===== src/rtl/register_file_mp.sv =====
// Two-read / two-write register file with PC read override and a per-register load scoreboard.
// Define REGFILE_BYPASS_EN to forward same-cycle writes to the read ports.
module register_file_mp #(
  parameter int DATA_W    = 32,
  parameter int NREGS     = 16,
  parameter int ADDR_W    = 4,
  parameter int PC_REG    = 15,
  parameter int PC_OFFSET = 8
) (
  input  logic              clk,
  input  logic              rst,
  input  logic [ADDR_W-1:0] A1,
  input  logic [ADDR_W-1:0] A2,
  output logic [DATA_W-1:0] RD1,
  output logic [DATA_W-1:0] RD2,
  input  logic [ADDR_W-1:0] A3,
  input  logic [DATA_W-1:0] WD3,
  input  logic              WE3,
  input  logic [ADDR_W-1:0] A4,
  input  logic [DATA_W-1:0] WD4,
  input  logic              WE4,
  input  logic [DATA_W-1:0] R15,
  input  logic              SB_SET,
  input  logic [ADDR_W-1:0] SB_A,
  output logic              BUSY1,
  output logic              BUSY2,
  output logic              STALL,
  output logic              COLLIDE
);

  localparam logic [ADDR_W-1:0] PC_ADDR = ADDR_W'(PC_REG);

  logic [DATA_W-1:0] regs_q [NREGS];
  logic [NREGS-1:0]  pending_q;
  logic [DATA_W-1:0] pc_value;
  logic              collide_reg;

  assign pc_value = R15 + DATA_W'(PC_OFFSET);

  // One storage element and one pending bit per architectural register.
  for (genvar gi = 0; gi < NREGS; gi++) begin : g_reg
    localparam logic [ADDR_W-1:0] IDX = ADDR_W'(gi);
    localparam bit WRITABLE = (gi != PC_REG);

    logic [DATA_W-1:0] value_reg;
    logic              pending_reg;

    always_ff @(posedge clk) begin
      if (rst) begin
        value_reg <= '0;
      end else if (WRITABLE) begin
        // ALU port wins a same-address collision.
        if (WE3 && (A3 == IDX)) begin
          value_reg <= WD3;
        end else if (WE4 && (A4 == IDX)) begin
          value_reg <= WD4;
        end
      end
    end

    always_ff @(posedge clk) begin
      if (rst) begin
        pending_reg <= 1'b0;
      end else if (WRITABLE && SB_SET && (SB_A == IDX)) begin
        pending_reg <= 1'b1;
      end else if (WE4 && (A4 == IDX)) begin
        pending_reg <= 1'b0;
      end
    end

    assign regs_q[gi]    = value_reg;
    assign pending_q[gi] = pending_reg;
  end

  always_ff @(posedge clk) begin
    if (rst) begin
      collide_reg <= 1'b0;
    end else begin
      collide_reg <= WE3 && WE4 && (A3 == A4);
    end
  end

  for (genvar gi = 0; gi < 2; gi++) begin : g_rd
    logic [ADDR_W-1:0] addr;
    logic [DATA_W-1:0] rd_data;
    logic              busy;

    assign addr = (gi == 0) ? A1 : A2;

    always_comb begin
      rd_data = '0;
      busy    = 1'b0;
      for (int i = 0; i < NREGS; i++) begin
        if (addr == ADDR_W'(i)) begin
          rd_data = regs_q[i];
          busy    = pending_q[i];
        end
      end
`ifdef REGFILE_BYPASS_EN
      if ((addr != PC_ADDR) && ({1'b0, addr} < (ADDR_W + 1)'(NREGS))) begin
        if (WE3 && (A3 == addr)) begin
          rd_data = WD3;
        end else if (WE4 && (A4 == addr)) begin
          rd_data = WD4;
        end
        // A load landing this cycle is already forwarded, so its consumer need not wait.
        if (WE4 && (A4 == addr)) begin
          busy = 1'b0;
        end
      end
`endif
      if (addr == PC_ADDR) begin
        rd_data = pc_value;
        busy    = 1'b0;
      end
    end
  end

  assign RD1     = g_rd[0].rd_data;
  assign RD2     = g_rd[1].rd_data;
  assign BUSY1   = g_rd[0].busy;
  assign BUSY2   = g_rd[1].busy;
  assign STALL   = g_rd[0].busy | g_rd[1].busy;
  assign COLLIDE = collide_reg;

endmodule


===== config.mk =====
export PLATFORM = ihp-sg13g2
export DESIGN_NAME = register_file_mp
export DESIGN_NICKNAME = d
export VERILOG_FILES = /design/src/rtl/register_file_mp.sv
export SDC_FILE = /design/constraint.sdc
export NUM_CORES = 2
export LEC_CHECK = 0
export ABC_AREA = 1
export BUFFER_PORTS_ARGS = -buffer_cell sg13g2_buf_4
export CAP_MARGIN = 10
export CORE_MARGIN = 20
export CORE_UTILIZATION = 55
export DETAILED_ROUTE_END_ITERATION = 8
export PLACE_DENSITY = 0.83
export SYNTH_ARGS = -nofsm -noshare
export SYNTH_HDL_FRONTEND = slang
export SYNTH_SLANG_ARGS = --single-unit

===== constraint.sdc =====
create_clock -name clk -period 2.6 [get_ports clk]
set_clock_uncertainty 0.2 [all_clocks]
set_input_delay 0.26 -clock clk [delete_from_list [all_inputs] [get_ports clk]]
set_output_delay 0.26 -clock clk [all_outputs]
set_load 0.005 [all_outputs]

==> flow_summary.json <==
{
  "status": "finished with violations",
  "failed_checks": "fanout limit, setup timing",
  "ioPinCount": 189,
  "placed_instance_area_um2": 64200,
  "synthesis.area_per_instance_um2": 13.6,
  "design_area_um2": 69500,
  "path_clk_slew_ns": 0.02,
  "grt_max_degree": 17,
  "clockPowerShare_pct": 36.3,
  "clock_sinks": 496,
  "largest_register_ff_count": 480,
  "die_h_um": 359,
  "post-route-min-period_ns": 2.91,
  "cap_violations": 0,
  "detailedPlace.worstSlack_ns": -0.286,
  "place_congestion": 0.638,
  "filler_free_cell_count_of_the_finished_design": 5195,
  "synth_top_flop_cell": "dfrbpq_1",
  "timing.slew.headroom_pct": 60.4,
  "routed_via_density": 7.58,
  "worst-path-max-fanout": 2,
  "worst_slew_pin_slew_ns": 0.994,
  "die-width_um": 359,
  "power.share.switching_pct": 18.9,
  "synth.yosys.seq_area_share_pct": 43.3,
  "ys_warn_count": 1,
  "route.detailed.drc": 0,
  "worst_setup_path_start_kind": "input pin",
  "antenna_violations_before_repair": 0,
  "netSwitchingPower_uw": 3660,
  "yosysUniqueCellTypes": 30,
  "vdd.ir_drop.worst_mv": 8.75,
  "via_count": 39400,
  "holdWs_ns": 0.0689,
  "initialDrtViolationCount": 5377,
  "clock_tree.root_cell": "buf_16",
  "grt_usage_pct": 21.0,
  "timing.setup.critical_path_class": "input pin to output port",
  "min_path_type": "input pin to register",
  "placed_instances": 5013,
  "first_global_vias": 35900,
  "number_of_diodes_added_for_antenna_fixing": 0,
  "finalCoreUtilization_pct": 69.4,
  "final_setup_fails": 19,
  "combined_area_of_all_synthesized_cells_um2": 56100,
  "clkLatencyLatePin_ns": 0.34,
  "synth_seq_cells": 496,
  "floorplan.rows": 83,
  "tritoncts": "done",
  "floorplan_core_area_um2": 100000,
  "dr.pass1.iters": 5,
  "internal-power_uw": 15700,
  "dpl.hpwl_um": 161000,
  "taps": 0,
  "cellPowerDensity_nw_per_um2": 278,
  "post_route_cells_drive_above_1_share_pct": 7.99,
  "timing.critical_path.required_ns": 2.14,
  "grt_setup_unrepaired": "true",
  "drv_fanout": 1,
  "io_buffer_count": 188,
  "wirelength_um": 214000,
  "design.final.nets": 5316,
  "layout.filler_cells": 4841,
  "max-clock-path-buffers": 3,
  "wl_per_cell_um": 41.1,
  "cts_made_buffers": 79,
  "standby_leakage_power_uw": 2.34,
  "floorplan.die_area_um2": 129000,
  "worstSetupEndpointType": "output port",
  "globalRouteOverflowTotal": 0,
  "finalCritPeriodShare_pct": 112,
  "layout_setup_ws_ns": -0.306,
  "cts.htree.levels": 4,
  "first_pass_grt_wire_length_um": 300000,
  "power_frac_seq_pct": 55.8,
  "critPathArrivalTime_ns": 2.45,
  "route.antenna.remaining_nets": 0,
  "timing_hold_violations_final": 0,
  "share_comb_of_total_power_pct": 7.8,
  "flow.area_growth_from_synthesis_pct": 23.9,
  "postSynthCellCount": 4139,
  "slew_viol_final": 0,
  "achievable-frequency_mhz": 344,
  "floorplan.initialDensity_pct": 56.0
}
## path summary, 6_finish.rpt
check | start | endpoint | slack, ns | depth (start not counted)
worst max-delay path | R15[4] | RD2[30] | -0.31 | 18
worst min register to register | g_reg[13].value_reg[9] | g_reg[13].value_reg[9] | 0.11 | 2
worst min-delay path | SB_SET | g_reg[7].pending_reg | 0.07 | 5
worst max register to register | g_reg[12].value_reg[29] | g_reg[12].value_reg[29] | 1.41 | 3
## routing by layer
metal,GRT usage [%],up-vias,wire (um)
Metal1,-,16700,-
Metal2,43.6,17600,75000
Metal3,34.2,4351,93000
Metal4,5.05,741,35700
Metal5,2.13,-,9930
## worst max-delay path: stages
cell and delay (ns):
buf_16 0.05, nand2_2 0.05, nor3_2 0.09, nand4_1 0.30, buf_4 0.20, nor3_2 0.11, nand4_1 0.11, buf_4 0.11
nor3_2 0.10, nand4_1 0.14, buf_4 0.15, nor3_2 0.11, nand2_2 0.07, xnor2_1 0.25, buf_8 0.15, nand2_2 0.05
nand2_2 0.06, buf_8 0.07
## cell usage in the layout (no fill, tap or decap), drive strengths merged, types with 127 or more instances in the layout
cell,count
inv,193
a221oi,127
nand2,721
tiehi,496
buf,977
o21ai,717
nor2,182
a22oi,419
dfrbpq,496
a21oi,487
## Yosys cell counts (3+ instances only)
| master | number | share of area, % |
|---|---|---|
| dfrbpq_1 | 496 | 43 |
| nor2_1 | 182 | 2.4 |
| inv_1 | 192 | 1.9 |
| and2_1 | 25 | 0.40 |
| nand3_1 | 37 | 0.60 |
| a21oi_1 | 487 | 7.9 |
| a22oi_1 | 419 | 8.1 |
| nand2_2 | 4 | 0.078 |
| and4_1 | 14 | 0.36 |
| and3_1 | 7 | 0.16 |
| nand2_1 | 717 | 9.3 |
| o21ai_1 | 717 | 12 |
| buf_1 | 485 | 6.3 |
| or3_1 | 7 | 0.16 |
| a221oi_1 | 127 | 3.3 |
| nand2b_1 | 10 | 0.16 |
| nor4_1 | 3 | 0.058 |
| buf_4 | 5 | 0.13 |
| nand3b_1 | 3 | 0.068 |
| or2_1 | 5 | 0.081 |
| nor2b_1 | 43 | 0.70 |
| xnor2_1 | 11 | 0.28 |
| nor3_1 | 23 | 0.37 |
| xor2_1 | 5 | 0.13 |
| nor3_2 | 4 | 0.12 |
| nand4_1 | 105 | 2.0 |
| a21o_1 | 3 | 0.068 |
## logic make-up (layout without fill, tap and decap cells)
kind of cell              after synthesis  count (layout)  share of synthesized area (%)
AOI/OAI and AO/OA                    1753            1753                           30.9
DFF                                   496             496                           43.3
and+or+nand+nor                      1189            1189                           17.0
xor gates and xnor gates               16              16                          0.414
buffers and inverters                 684            1245                           8.32
other                                   1             496                         0.0129
## area by class of cell
type                       instances  area (um2)  area share (%)
multi-input combinational       2958       27200            39.1
clock buffer                      81        3670            5.29
inverter                         193        1070            1.54
sequential                       496       24300            35.0
tie                              496        3600            5.18
timing repair buffer             971        9710            14.0
## power groups by stage
stage | clock [uW] | combinational (uW) | sequential (uW)
2_1_floorplan | 0 | 709 | 10800
3_3_place_gp | 0 | 1300 | 10800
3_5_place_dp | 0 | 1330 | 10900
4_1_cts | 6910 | 1420 | 10800
5_1_grt | 7210 | 1590 | 10800
6_report | 7020 | 1510 | 10800
## timing repair
item | CTS | global route
pin swaps | 5 | 4
setup buffers | 35 | 3
gates resized for setup | 21 | 7
setup endpoints to repair | 21 | 30
hold buffers | 75 | 0
hold endpoints to repair | 195 | 0
## through the flow
step,TNS (ns),total power [uW]
6_report,-4.15,19300
5_1_grt,-7.90,19600
4_1_cts,-2.28,19100
3_5_place_dp,-2.22,12200
3_3_place_gp,-2.11,12100
2_1_floorplan,0,11500
Note: power is estimated with default switching activity, not from simulation.
